### src/rtl/mmc1_serial_writer.sv
// mmc1_serial_writer: turns one parallel MMC1 register write (or a shift-register
// reset) into the serial CPU-bus write sequence the MMC1 load port expects.
// A register write is five one-bit writes on D0, LSB first; a reset is one write with D7=1.
// Optional build macro MMC1_GAP_CYCLE_EN: inserts one idle CPU cycle between the
// writes of a register sequence (9 CPU cycles per register write instead of 5).
module mmc1_serial_writer #(
   parameter int M2_LOW_CLKS  = 3,
   parameter int M2_HIGH_CLKS = 3,
   parameter int ROMSEL_DLY   = 1
) (
   input  logic       CLK,
   input  logic       RST,
   input  logic       req_valid,
   output logic       req_ready,
   input  logic       req_reset,
   input  logic [1:0] req_reg,
   input  logic [4:0] req_data,
   output logic       busy,
   output logic       done,
   output logic       CPU_M2,
   output logic       nCPU_ROMSEL,
   output logic       nCPU_RW,
   output logic       CPU_A14,
   output logic       CPU_A13,
   output logic       CPU_D0,
   output logic       CPU_D7
);

   localparam int PER = M2_LOW_CLKS + M2_HIGH_CLKS;
   localparam int PW  = $clog2(PER);
   localparam logic [PW-1:0] PH_LAST   = PW'(PER - 1);
   localparam logic [PW-1:0] PH_HIGH   = PW'(M2_LOW_CLKS);
   localparam logic [PW-1:0] PH_ROMSEL = PW'(M2_LOW_CLKS + ROMSEL_DLY);

`ifdef MMC1_GAP_CYCLE_EN
   typedef enum logic [1:0] {IDLE, ARMED, WRITE, GAP} state_t;
`else
   typedef enum logic [1:0] {IDLE, ARMED, WRITE} state_t;
`endif

   state_t          state, state_n;
   logic [PW-1:0]   phase;
   logic            alive;      // low for the first CLK after reset so req_ready stays 0
   logic            rst_cmd;    // latched req_reset
   logic [1:0]      reg_q;
   logic [4:0]      data_q;
   logic [2:0]      bit_q, bit_n;
   logic [1:0]      addr_q;
   logic            done_q, done_n;
   logic            load, start;
   logic            boundary, last;
   logic            in_wr;

   // next CLK edge moves the phase counter back to 0: the CPU cycle boundary
   assign boundary = (phase == PH_LAST);
   // the write in progress is the final one of its request
   assign last     = rst_cmd || (bit_q == 3'd4);

   // next-state, bit counter and completion decode
   always_comb begin
      state_n = state;
      bit_n   = bit_q;
      done_n  = 1'b0;
      load    = 1'b0;
      start   = 1'b0;
      case (state)
         IDLE: begin
            if (req_valid && req_ready) begin
               state_n = ARMED;
               load    = 1'b1;
            end
         end
         ARMED: begin
            if (boundary) begin
               state_n = WRITE;
               bit_n   = 3'd0;
               start   = 1'b1;
            end
         end
         WRITE: begin
            if (boundary) begin
               if (last) begin
                  state_n = IDLE;
                  done_n  = 1'b1;
               end else begin
`ifdef MMC1_GAP_CYCLE_EN
                  state_n = GAP;
`else
                  bit_n   = (bit_q < 3'd4) ? bit_q + 3'd1 : bit_q;
`endif
               end
            end
         end
`ifdef MMC1_GAP_CYCLE_EN
         GAP: begin
            if (boundary) begin
               state_n = WRITE;
               bit_n   = (bit_q < 3'd4) ? bit_q + 3'd1 : bit_q;
            end
         end
`endif
         default: state_n = IDLE;
      endcase
   end

   // state register
   always_ff @(posedge CLK) begin
      if (RST) state <= IDLE;
      else     state <= state_n;
   end

   // free-running phase counter, request latch, bit counter, address and done pulse
   always_ff @(posedge CLK) begin
      if (RST) begin
         phase   <= '0;
         alive   <= 1'b0;
         rst_cmd <= 1'b0;
         reg_q   <= 2'b00;
         data_q  <= 5'd0;
         bit_q   <= 3'd0;
         addr_q  <= 2'b00;
         done_q  <= 1'b0;
      end else begin
         phase  <= boundary ? '0 : phase + PW'(1);
         alive  <= 1'b1;
         done_q <= done_n;
         bit_q  <= bit_n;
         if (load) begin
            rst_cmd <= req_reset;
            reg_q   <= req_reg;
            data_q  <= req_data;
         end
         // address is set at the start of a sequence and then held, also across idle time
         if (start) addr_q <= rst_cmd ? 2'b00 : reg_q;
      end
   end

   assign in_wr       = (state == WRITE);
   assign req_ready   = alive && (state == IDLE);
   assign busy        = (state != IDLE);
   assign done        = done_q;
   assign CPU_M2      = (phase >= PH_HIGH);
   assign nCPU_RW     = !in_wr;
   assign nCPU_ROMSEL = !(in_wr && (phase >= PH_ROMSEL));
   assign CPU_A14     = addr_q[1];
   assign CPU_A13     = addr_q[0];
   assign CPU_D0      = in_wr && !rst_cmd && data_q[bit_q];
   assign CPU_D7      = in_wr && rst_cmd;

endmodule

### config.mk
export PLATFORM = asap7
export DESIGN_NAME = mmc1_serial_writer
export DESIGN_NICKNAME = d
export VERILOG_FILES = /design/src/rtl/mmc1_serial_writer.sv
export SDC_FILE = /design/constraint.sdc
export NUM_CORES = 1
export LEC_CHECK = 0
export ABC_AREA = 1
export BUFFER_PORTS_ARGS = -buffer_cell BUFx2_ASAP7_75t_R
export CAP_MARGIN = 15
export CORE_UTILIZATION = 55
export CORNER = BC
export DETAILED_ROUTE_END_ITERATION = 8
export MAX_ROUTING_LAYER = M5
export PLACE_DENSITY = 0.77
export SYNTH_ARGS = -nofsm -noshare
export SYNTH_HDL_FRONTEND = slang
export SYNTH_SLANG_ARGS = --single-unit
### constraint.sdc
# times in ps, capacitances in fF
create_clock -name CLK -period 180 [get_ports CLK]
set_input_delay 9 -clock CLK [delete_from_list [all_inputs] [get_ports CLK]]
set_output_delay 9 -clock CLK [all_outputs]
set_load 5 [all_outputs]
Word level (Yosys, flattened, before mapping)
Index checks and enable logic that the tools add are counted.
Widths: inputs -> output; s select.
{"block": "op_classes", "n_reduce_logical": 17, "n_mux": 19, "bitwise_logic": 2, "n_eq_ne": 10, "add_sub_neg": 2, "order_cmp": 4}
{"cell": "$mux 3", "n": 4}
{"cell": "$mux 2", "n": 5}
{"cell": "$ne 2x2->1 const B", "n": 5}
{"cell": "$mux 1", "n": 7}
{"cell": "$add 3x1->3 const B", "n": 2}
{"cell": "$eq 3x3->1 const B", "n": 2}
{"cell": "$logic_and 1x1->1", "n": 6}
{"cell": "$pmux 2 s3", "n": 1}
{"cell": "$pmux 3 s2", "n": 1}
{"cell": "$reduce_and 5->1", "n": 1}
{"cell": "$lt 3x4->1 const B", "n": 1}
{"cell": "$reduce_and 4->1", "n": 1}
{"cell": "$reduce_bool 2->1", "n": 2}
{"cell": "$bmux 1 s3", "n": 1}
{"cell": "$ge 3x2->1 const B", "n": 1}
{"cell": "$ge 3x3->1 const B", "n": 1}
{"cell": "$logic_not 1->1", "n": 3}
{"cell": "$lt 3x3->1 const B", "n": 1}
{"cell": "$reduce_or 3->1", "n": 1}
{"cell": "$eq 2x1->1 const B", "n": 1}
{"cell": "$eq 2x2->1 const B", "n": 1}
{"cell": "$logic_not 2->1", "n": 1}
{"cell": "$ne 2x1->1 const B", "n": 1}
{"cell": "$not 1->1", "n": 2}
{"cell": "other kinds (2)", "n": 2}
{"block": "word_totals", "elab_cells": 63, "out_inout_bits": 10, "ff_bits": 20}

Logic depth before layout (Yosys ltp)
Gate-level depths: netlist (run 1).
{"block": "depth", "word_depth": 5, "mapped_depth": 6}

Worst setup path after synthesis (run 1)
OpenSTA, ideal clock, no wires.
{"block": "synth_timing", "path_kind": "reg-to-reg", "startpoint": "reg state[1]", "endpoint": "reg bit_q[0]", "arrival_ps": 138.4, "path_slack_ps": 26.6, "period_less_slack_ps": 153.4, "stages_incl_launch_ff": 7, "t_required_ps": 165.0, "cell_sequence": "DFFHQNx1 -> INVx2 -> NAND2x2 -> OA21x2 -> INVx2 -> OAI21x1 -> AOI21x1"}
{"block": "synth_between", "elab_chain_cells": 3, "word_cells_on_any_way": 9, "classes_between": "eq/ne (6); mux (1); reduce/logical (2)"}
{"element": "start, declared", "line": "41", "text": "state_t state, state_n;"}
{"element": "start signal, assigned", "line": "109", "text": "else state <= state_n;"}
{"element": "$eq 2x2->1 / $eq 2x1->1 (equally long branches)", "line": "66", "text": "case (state)"}
{"element": "$ne 2x1->1 (no source line) (tied with other cells)"}
{"element": "$reduce_and 5->1 (no source line)"}
{"element": "end signal, assigned", "line": "127", "text": "bit_q <= bit_n;"}
{"element": "end, declared", "line": "47", "text": "logic [2:0] bit_q, bit_n;"}
Several ways; a longest one is shown, not always the timed one.
A chain may end at the register's enable or synchronous reset.

Final worst setup path (run 1)
{"block": "layout_timing", "startpoint": "reg bit_q[1]", "endpoint": "out CPU_D0"}
{"block": "layout_between", "elab_chain_cells": 3}
{"element": "$bmux 1 s3", "line": "147", "text": "assign CPU_D0 = in_wr && !rst_cmd && data_q[bit_q];"}
{"element": "$mux 1 (implied by the code)", "line": "147"}
{"element": "$logic_and 1x1->1", "line": "147"}
{"element": "end, declared", "line": "25", "text": "output logic CPU_D0,"}
No other way between the ends. The select of a mux whose other input is x is not followed.

==> results.md, run 1 <==
- M4 GRT Util: under 10%
- Post-synthesis cell type count: 25
- Skew final: 2.45 ps
- Total negative slack: 0 ps
- # diodes: 0
- Setup violators final: 0
- Vias/cell: roughly 5.4
- Post-synthesis register bit count: 20
- Mapped Nets: between 100 and 150
- Worst R2R End: bit_q[2]$_SDFFE_PP0P_
- M2 WL: 98 um
- Final worst-path cycle share: a little over nine tenths
- DRT iter0 DRCs: 17
- Finished Core Util: 74.9%
- # port buffers: 20
- Arrival @ worst endpoint: 164 ps
- Starting Density: between 50 and 60%
- Nets: between 150 and 200
- Core area: ~27 sq um
- Crit path cell chain: BUFx3 -> AO21x1 -> AOI21x1 -> OAI21x1 -> AOI21x1 -> BUFx3
- Clock slew at reported path FFs: between 20 and 30 ps
- First-pass GRT wire length: between 400 and 500 um
- Worst setup path endpoint: CPU_D0
- Worst EP required: 171 ps
- Drt wl/cell: around 1.3 um
- Setup ws final: 6.55 ps
- Ports: 21
- Vias post-DR: 1119
- CTS Buf Count: 3
- Max Cap Viol: 0
- Layout Cells excl Fill: just over 200
- Root buffer selected by CTS: BUFx2
- Pre-CTS setup slack: ~22 ps
- Total global routing overflow: 0
- CTS H-tree depth: 1
- Worst Path Buf+Inv: 2
- Hold Fails Final Rpt: 0
- DP HPWL: a little under 200 um
- Max-slew violation count: 0
- Worst Hold Class: primary input to flop
- Die ar.: 54.5 sq um
- M4 routed WL: around 14 um
- Final ANT Viol Nets: 0
- Synth warn: 1
- Critical R2R Launch: phase[0]$_SDFF_PP0_
- Crit start category: flop
- Cell area after layout: ~20 sq um
- Die H: between 7 and 8 um
- M3 wire len: between 100 and 150 um
- RSZ-0062 raised after global routing: false
- Status: complete, no violations
- Highest clock rate: between 5000 and 6000 MHz
- Avg Cell Area, Syn: 0.131 sq um
- Maximum vdd drop: approximately 0.009 V
- CP top delay family: compound AO/OA/AOI/OAI gates
- Drc violations: 0
- Slowest-stage cell, CP: DFFHQNx1
- Levels on crit path: 6
- Area Overhead vs Synth: 28.9%
- Final min period: ~170 ps
- Post-Syn Instances: between 100 and 150
- GR Util M2: between 10% and 20%
- Critical Path Fanout Max: 3
- Overall routing resource usage: under 10%
- Ys async rst share: 0%
- Static leakage: about 13 nW
- Register-to-Register Path Depth: 6
- Max-slew headroom: approximately four fifths
- Total routed wirelength: 263 um
- Sequential element share of the synthesized area: between 30% and 40%
- Most frequent cells in the layout: BUFx2, AOI21x1, DFFHQNx1
- TritonRoute pass-1 iters: 2
- Gr busiest metal: M3
- Skew-Pair Late Insertion Delay: approximately 35 ps
- RD Place Congestion: 0.505
- Top FF cell, synth: DFFHQNx1
- CTS sink count: 20
- Critical Path Sink Type: output port
- Syn Std Cell Area: 15.9 sq um
- Pwr per Cell Area: 16700 mW/mm^2
- Largest net degree at the start of global routing: 17
- CTS Buffer Depth: 2
- Inst Count DP: around 180
- Share of layout cells above drive strength 1: 41.1%
- Placed cell area: 18.0 sq um
- CP peak stage delay: 45 ps
- Vias in the first global route: ~1.1k
- Slew @ Worst Pin: 63.2 ps
- Die Width: about 7.4 um
- Rows: 19
- CP Launch Point: bit_q[1]$_SDFFE_PP0P_
- FF-to-FF setup slack: approximately 25 ps
- Most common cell after layout, fill and taps aside: BUFx2
- Hold depth: 4
- M3 Usage GRT: 14.4%
- CTS tree: done
- Critical path class: flop to output port
-- what timing repair did --
| action | CTS | global route |
|---|---|---|
| hold buffers | 18 | 0 |
| gates resized for setup | 3 | 3 |
| setup endpoints to repair | 2 | 1 |
| setup buffers | 2 | 6 |
| hold endpoints to repair | 13 | 0 |
-- Yosys cell counts (2+ instances only) --
cell	number	area (sq um)
OAI21x1	15	1.75
BUFx2	2	0.146
AOI21x1	18	2.10
NAND3x1	3	0.481
AND2x2	3	0.262
AND3x1	5	0.437
DFFHQNx1	20	5.83
NOR2x1	7	0.612
INVx2	3	0.175
AO21x1	2	0.175
NAND2x1	13	1.14
BUFx3	2	0.175
OR4x1	2	0.204
INVx1	16	0.700
-- kinds of logic (layout without fill, tap and decap cells) --
family          count (synthesis)  in the layout  synth area share (%)
simple gates                   39             39                  25.8
flops                          20             20                  36.6
xor+xnor                        1              1                  1.01
compound gates                 37             37                  26.8
buf+inv                        25             71                  9.79
-- cell type report --
class / instances / area, sq um
Timing Repair Buffer: 47 / 3.63
Clock buffer: 4 / 0.335
Multi-Input combinational cell: 77 / 8.60
Sequential cell: 20 / 5.86
Tap cell: 38 / 1.11
Fill cell: 149 / 6.88
Inverter: 20 / 1.01
-- worst min path at each step --
| stage | startpoint | end | slack, ps |
|---|---|---|---|
| detailed placement | RST | bit_q[1]$_SDFFE_PP0P_ | 25 |
| global route | RST | addr_q[1]$_SDFFE_PP0P_ | 5 |
| finish | RST | addr_q[1]$_SDFFE_PP0P_ | 5 |
| global placement | req_data[1] | data_q[1]$_SDFFE_PP0P_ | 25 |
| floorplan | req_data[0] | data_q[0]$_SDFFE_PP0P_ | 11 |
| CTS | RST | addr_q[1]$_SDFFE_PP0P_ | 6 |
-- power breakdown --
part	total [W]	switching (W)	internal, W
clock	0.0000899	0.0000539	0.0000360
sequential	0.000185	0.00000850	0.000177
combinational	0.0000673	0.0000383	0.0000290
-- sequential cells by signal, indices dropped and copies added (netlist names) --
register / count
alive: 1
addr_q: 2
data_q: 5
rst_cmd: 1
done: 1
bit_q: 3
phase: 3
reg_q: 2
state: 2
-- worst min-delay path: cells and delay by family --
kind            cells  cell delay (ps)
buf+inv             2               25
simple gates        1               14
compound gates      1                6
-- through the flow --
step	power [W]	hold WS [ps]
after global routing	0.000351	5.30
after CTS	0.000343	5.52
final	0.000342	5.35
after global placement	0.000248	25.2
after detailed placement	0.000249	25.2
after floorplan	0.000241	11.4
-- per-layer routing --
metal | up-vias | part of all wire (%)
M1 | 486 | -
M2 | 586 | 37
M3 | 31 | 51
M4 | 16 | 5.3
M5 | 0 | 5.7
M6 | 0 | 0
M7 | - | 0
No activity file was read; power rests on OpenSTA's default activity.
==> inputs of run 2 (changes only) <==
--- a/config.mk
+++ b/config.mk
@@ -13,6 +13,7 @@
 export DETAILED_ROUTE_END_ITERATION = 8
 export MAX_ROUTING_LAYER = M5
 export PLACE_DENSITY = 0.77
+export RECOVER_POWER = 100
 export SYNTH_ARGS = -nofsm -noshare
 export SYNTH_HDL_FRONTEND = slang
 export SYNTH_SLANG_ARGS = --single-unit
==> run 2 against run 1 <==
Effect of this change:
- worst setup slack improved by 0.33 ps
- routed wire length up 1.1%
- first-iteration DRC count fell by 5.9%
- clock-buffer cell count is the same
- total power down 0.64%
- maximum frequency grew 0.19%
- clock skew increased by 0.25 ps
- critical path depth unchanged
- final cell count did not move
- combinational power shrank 2%
- sequential power barely moved
- non-clock buffer count stayed put
- critical path type unchanged
==> results.md, run 2 (synthesis gave the netlist of run 1 again) <==
- Pwr Total: 0.000340 W (-0.64%)
- Drt wl/cell: 1.29 um (+1.1%)
- Slew @ Worst Pin: 121 ps (+57.8 ps)
- Overall routing resource usage: 8.73% (unchanged)
- Max-slew headroom: 62.2% (-18 points)
- Skew-Pair Late Insertion Delay: 35 ps (about the same)
- Static leakage: 12.3 nW (-3.3%)
- Largest net degree at the start of global routing: 17 (unchanged)
- Worst EP required: 171 ps (about the same)
- Die Width: 7.38 um (unchanged)
- Core area: 27.4 sq um (unchanged)
- Most common cell after layout, fill and taps aside: BUFx2
- TritonRoute pass-1 iters: 4 (+2)
- Critical R2R Launch: state[0]$_SDFFE_PP0P_
- Clock slew at reported path FFs: 26 ps (about the same)
- Nets: 180 (unchanged)
- Cell area after layout: 20.2 sq um (-1.6%)
- Critical Path Fanout Max: 3 (unchanged)
- DP HPWL: 194 um (unchanged)
- Arrival @ worst endpoint: 164 ps (about the same)
- Register-to-Register Path Depth: 6 (unchanged)
- # diodes: 0 (unchanged)
- Final worst-path cycle share: 96.2% (-0.19 points)
- Die H: 7.38 um (unchanged)
- Most flops, register: data_q
- Vias in the first global route: 1140 (unchanged)
- CTS H-tree depth: 1 (unchanged)
- Vias post-DR: 1126 (+0.63%)
- First-pass GRT wire length: 450 um (unchanged)
- Crit start category: flop
- CTS Buf Count: 3 (unchanged)
- Worst Hold Class: primary input to flop
- Placed cell area: 18.0 sq um (unchanged)
- Die ar.: 54.5 sq um (unchanged)
- Final min period: 173 ps (-0.334 ps)
- Total routed wirelength: 266 um (+1.1%)
- Setup violators final: 0 (unchanged)
- Ports: 21 (unchanged)
- Rows: 19 (unchanged)
- Largest register FFs: 5 (unchanged)
- Pre-CTS setup slack: 21.6 ps (unchanged)
- Most frequent cells in the layout: BUFx2, AOI21x1, DFFHQNx1
- Final ANT Viol Nets: 0 (unchanged)
- Total negative slack: 0 ps (unchanged)
- Vias/cell: 5.47 (+0.63%)
- Critical Path Sink Type: output port
- Area Overhead vs Synth: 26.8%
- Drc violations: 0 (unchanged)
- Root buffer selected by CTS: BUFx2
- CTS sink count: 20 (unchanged)
- CP Launch Point: bit_q[1]$_SDFFE_PP0P_
- Max Cap Viol: 0 (unchanged)
- # port buffers: 20 (unchanged)
- Maximum vdd drop: 0.00902 V (-0.28%)
- Status: complete, no violations
- Pwr per Cell Area: 16800 mW/mm^2 (+1.0%)
- Total global routing overflow: 0 (unchanged)
- Skew final: 2.70 ps (+0.250 ps)
- RSZ-0062 raised after global routing: false
- Hold WS: 2.45 ps (-2.91 ps)
- CTS tree: done
- Critical path class: flop to output port
- Setup ws final: 6.89 ps (+0.334 ps)
- Worst hold start: req_valid
- RD Place Congestion: 0.505 (unchanged)
- FF-to-FF setup slack: 7 ps (-18 ps)
- Hold depth: 4 (unchanged)
- Hold Fails Final Rpt: 0 (unchanged)
- Starting Density: 58.1% (unchanged)
- Top flop regs: data_q (5), bit_q (3), phase (3)
- Max-slew violation count: 0 (unchanged)
- Share of layout cells above drive strength 1: 39.3% (-1.8 points)
- Highest clock rate: 5780 MHz (+0.19%)
- CTS Buffer Depth: 2 (unchanged)
- DRT iter0 DRCs: 16 (-1)
## run 2: changes by cell type in the layout (fill, tap and decap cells not counted)
cell,change
BUFx2,+2
BUFx3,-2
AND3x1,+1
AND3x4,-1
INVx1,+1
INVx5,-1
NAND3x1,+1
NAND3x2,-1
## run 2: what timing repair did
item | in CTS | in global routing
setup buffers | 2 | 6
hold buffers | 18 | 0
resized for setup | 3 | 3
setup endpoints to repair | 2 | 1
endpoints found under the hold margin | 13 | 0
pin swaps | 0 | 0
## run 2: final cells by class
cell class              count  area (sq um)
inverters                  20         0.948
repair buffers             47          3.60
flip-flops and latches     20          5.86
clock buffers               4         0.335
fillers                   158          7.22
well taps                  38          1.11
multi-input cells          77          8.35
## run 2: where the power goes
group	total, W	internal, W	switching (W)	leakage, nW
Combinational	0.0000657	0.0000287	0.0000371	8.74
Sequential	0.000185	0.000177	0.00000809	3.33
Clock	0.0000897	0.0000360	0.0000536	0.217
## run 2: stage by stage
stage / cells / util, %
finish: 206 / 73.7
CTS: 200 / 72.6
detailed placement: 176 / 65.7
global placement: 176 / 65.7
floorplan: 122 / -
global route: 206 / 73.7
## run 2: worst max-delay path, stage by stage (launching register included)
cell      delay [ps]
DFFHQNx1          45
BUFx3             18
AO21x1            17
AOI21x1           10
OAI21x1            9
AOI21x1           11
BUFx3             18
## run 2: final timing paths
path,end
worst min-delay path,state[0]$_SDFFE_PP0P_
worst max-delay path,CPU_D0
worst min register to register,addr_q[1]$_SDFFE_PP0P_
worst max register to register,data_q[3]$_SDFFE_PP0P_
## run 2: routing by layer
metal | GRT usage, % | wire length (um) | vias up | part of all wire (%)
M6 | - | 0 | 0 | 0
M3 | 14.4 | 134 | 40 | 50
M7 | - | 0 | - | 0
M4 | 2.00 | 15 | 16 | 5.6
M2 | 12.8 | 100 | 583 | 38
M1 | - | - | 487 | -
M5 | 3.51 | 15 | 0 | 5.6
==> inputs of run 3 (changes only) <==
--- a/config.mk
+++ b/config.mk
@@ -6,13 +6,13 @@
 export NUM_CORES = 1
 export LEC_CHECK = 0
 export ABC_AREA = 1
-export BUFFER_PORTS_ARGS = -buffer_cell BUFx2_ASAP7_75t_R
+export BUFFER_PORTS_ARGS = -buffer_cell BUFx3_ASAP7_75t_R
 export CAP_MARGIN = 15
 export CORE_UTILIZATION = 55
 export CORNER = BC
 export DETAILED_ROUTE_END_ITERATION = 8
 export MAX_ROUTING_LAYER = M5
-export PLACE_DENSITY = 0.77
+export PLACE_DENSITY = 0.79
 export RECOVER_POWER = 100
 export SYNTH_ARGS = -nofsm -noshare
 export SYNTH_HDL_FRONTEND = slang
==> run 3 against run 2 <==
Effect of this change:
- via count decreased by 4.2%
- clock skew decreased by 0.28 ps
- global-route usage decreased by 0.34 points
- clock-buffer cell count decreased by 1
- register-to-register slack about the same
- critical path depth decreased by 2
- non-clock buffer count decreased by 6
- flip-flop and latch count unchanged
- routed wire length decreased by 5.6%
==> results.md, run 3 (synthesis gave the netlist of run 1 again) <==
- Status: complete, no violations
- RSZ-0062 raised after global routing: false
- DRT iter0 DRCs: 9 (-7)
- # diodes: 0 (unchanged)
- Final worst-path cycle share: 96.2% (about the same)
- Worst setup path endpoint: CPU_D7
- CTS H-tree depth: 1 (unchanged)
- FILL cells: 156 (-1.3%)
- Overall routing resource usage: 8.39% (-0.34 points)
- Share of layout cells above drive strength 1: 35.4% (-3.9 points)
- Highest clock rate: 5780 MHz (about the same)
- Worst EP required: 171 ps (about the same)
- Maximum vdd drop: 0.00709 V (-21%)
- Most frequent cells in the layout: BUFx2, DFFHQNx1, AOI21x1
- Total routed wirelength: 251 um (-5.6%)
- Hold depth: 4 (unchanged)
- Register area: 5.85 sq um (-0.25%)
- Clock slew at reported path FFs: 24 ps (-2 ps)
- Skew-Pair Late Insertion Delay: 34 ps (about the same)
- Arrival @ worst endpoint: 164 ps (about the same)
- Rows: 19 (unchanged)
- Hold Fails Final Rpt: 0 (unchanged)
- Crit start category: flop
- Drc violations: 0 (unchanged)
- Critical path class: flop to output port
- DP HPWL: 195 um (+0.46%)
- Slew @ Worst Pin: 117 ps (-4.56 ps)
- Hold WS: 4.37 ps (+1.92 ps)
- Final min period: 173 ps (+0.0204 ps)
- First-pass GRT wire length: 434 um (-3.6%)
- Nets: 174 (-3.3%)
- FF-to-FF setup slack: 8 ps (about the same)
- Most flops, register: data_q
- Static leakage: 11.6 nW (-5.9%)
- CTS Buffer Depth: 2 (unchanged)
- Pwr per Cell Area: 16500 mW/mm^2 (-1.7%)
- Top flop regs: data_q (5), bit_q (3), phase (3)
- Total negative slack: 0 ps (unchanged)
- Largest net degree at the start of global routing: 17 (unchanged)
- Core area: 27.4 sq um (unchanged)
- Total global routing overflow: 0 (unchanged)
- Root buffer selected by CTS: BUFx2
- Area Overhead vs Synth: 23.3%
- Drt wl/cell: 1.26 um (-2.3%)
- RD Place Congestion: 0.504 (-0.20%)
- Multi-input gate area: 8.30 sq um (-0.70%)
- Critical Path Sink Type: output port
- Die ar.: 54.5 sq um (unchanged)
- Most common cell after layout, fill and taps aside: BUFx2
- Largest register FFs: 5 (unchanged)
- Worst R2R End: data_q[3]$_SDFFE_PP0P_
- Vias in the first global route: 1105 (-3.1%)
- Worst hold start: req_valid
- Register-to-Register Path Depth: 6 (unchanged)
- Vias post-DR: 1079 (-4.2%)
- CTS tree: done
- Die H: 7.38 um (unchanged)
- Max Cap Viol: 0 (unchanged)
- CTS sink count: 20 (unchanged)
- TritonRoute pass-1 iters: 3 (-1)
- # port buffers: 20 (unchanged)
- Ports: 21 (unchanged)
- Critical Path Fanout Max: 6 (+3)
- Worst Hold Class: primary input to flop
- CP Launch Point: state[1]$_SDFFE_PP0P_
- CP peak stage delay: 58 ps (+13 ps)
- Die Width: 7.38 um (unchanged)
- Max-slew violation count: 0 (unchanged)
- Critical R2R Launch: state[0]$_SDFFE_PP0P_
- Slowest-stage cell, CP: DFFHQNx1
- Crit path cell chain: INVx1 -> NAND2x2 -> NOR2x1 -> BUFx3
- Starting Density: 58.1% (unchanged)
- Final ANT Viol Nets: 0 (unchanged)
- Max-slew headroom: 63.6% (+1.4 points)
- CTS Buf Count: 3 (unchanged)
- Vias/cell: 5.42 (-0.80%)
- Skew final: 2.42 ps (-0.279 ps)
- Setup violators final: 0 (unchanged)
## run 3: worst min-delay path by stage
stage	slack, ps	end
detailed placement	22	addr_q[0]$_SDFFE_PP0P_
floorplan	11	data_q[0]$_SDFFE_PP0P_
finish	4	state[0]$_SDFFE_PP0P_
global route	4	addr_q[1]$_SDFFE_PP0P_
CTS	4	addr_q[1]$_SDFFE_PP0P_
global placement	22	addr_q[0]$_SDFFE_PP0P_
## run 3: layout make-up
class | count | share of cell area, %
clock buffers | 3 | 1.11
well taps | 38 | 5.64
flip-flops and latches | 20 | 29.7
multi-input cells | 77 | 42.2
repair buffers | 41 | 16.5
inverters | 20 | 4.82
## run 3: power breakdown
group / total, W / internal [W] / leakage [nW] / switching (W)
combinational: 0.0000668 / 0.0000304 / 8.15 / 0.0000364
clock: 0.0000726 / 0.0000229 / 0.130 / 0.0000497
sequential: 0.000186 / 0.000177 / 3.29 / 0.00000914
## run 3: critical path: cells and delay by family, from the launching register on
family	cells	cell delay, ps
flops	1	58
buf+inv	2	40
simple gates	2	31
## run 3: per-stage QoR
stage               instances  util [%]  cell area (sq um)  power [W]  setup slack [ps]
floorplan                 122         -               15.9   0.000241              26.6
global placement          176      66.7               18.3   0.000251              24.2
detailed placement        176      66.7               18.3   0.000252              21.3
CTS                       198      73.0               20.0   0.000328              3.71
global route              199      71.7               19.7   0.000334             0.553
finish                    199      71.7               19.7   0.000325              6.87
## run 3: layer usage
| metal | up-vias | GRT usage [%] | wire (um) |
|---|---|---|---|
| M7 | - | - | 0 |
| M6 | 0 | - | 0 |
| M5 | 0 | 2.45 | 10 |
| M4 | 14 | 2.23 | 17 |
| M3 | 37 | 13.7 | 126 |
| M2 | 554 | 13.0 | 97 |
| M1 | 474 | - | - |
## run 3: timing repair
action                     CTS  global route
resized for setup            4             0
setup buffers                1             1
hold buffers                18             0
hold endpoints to repair    13             0
setup endpoints to repair    2             1
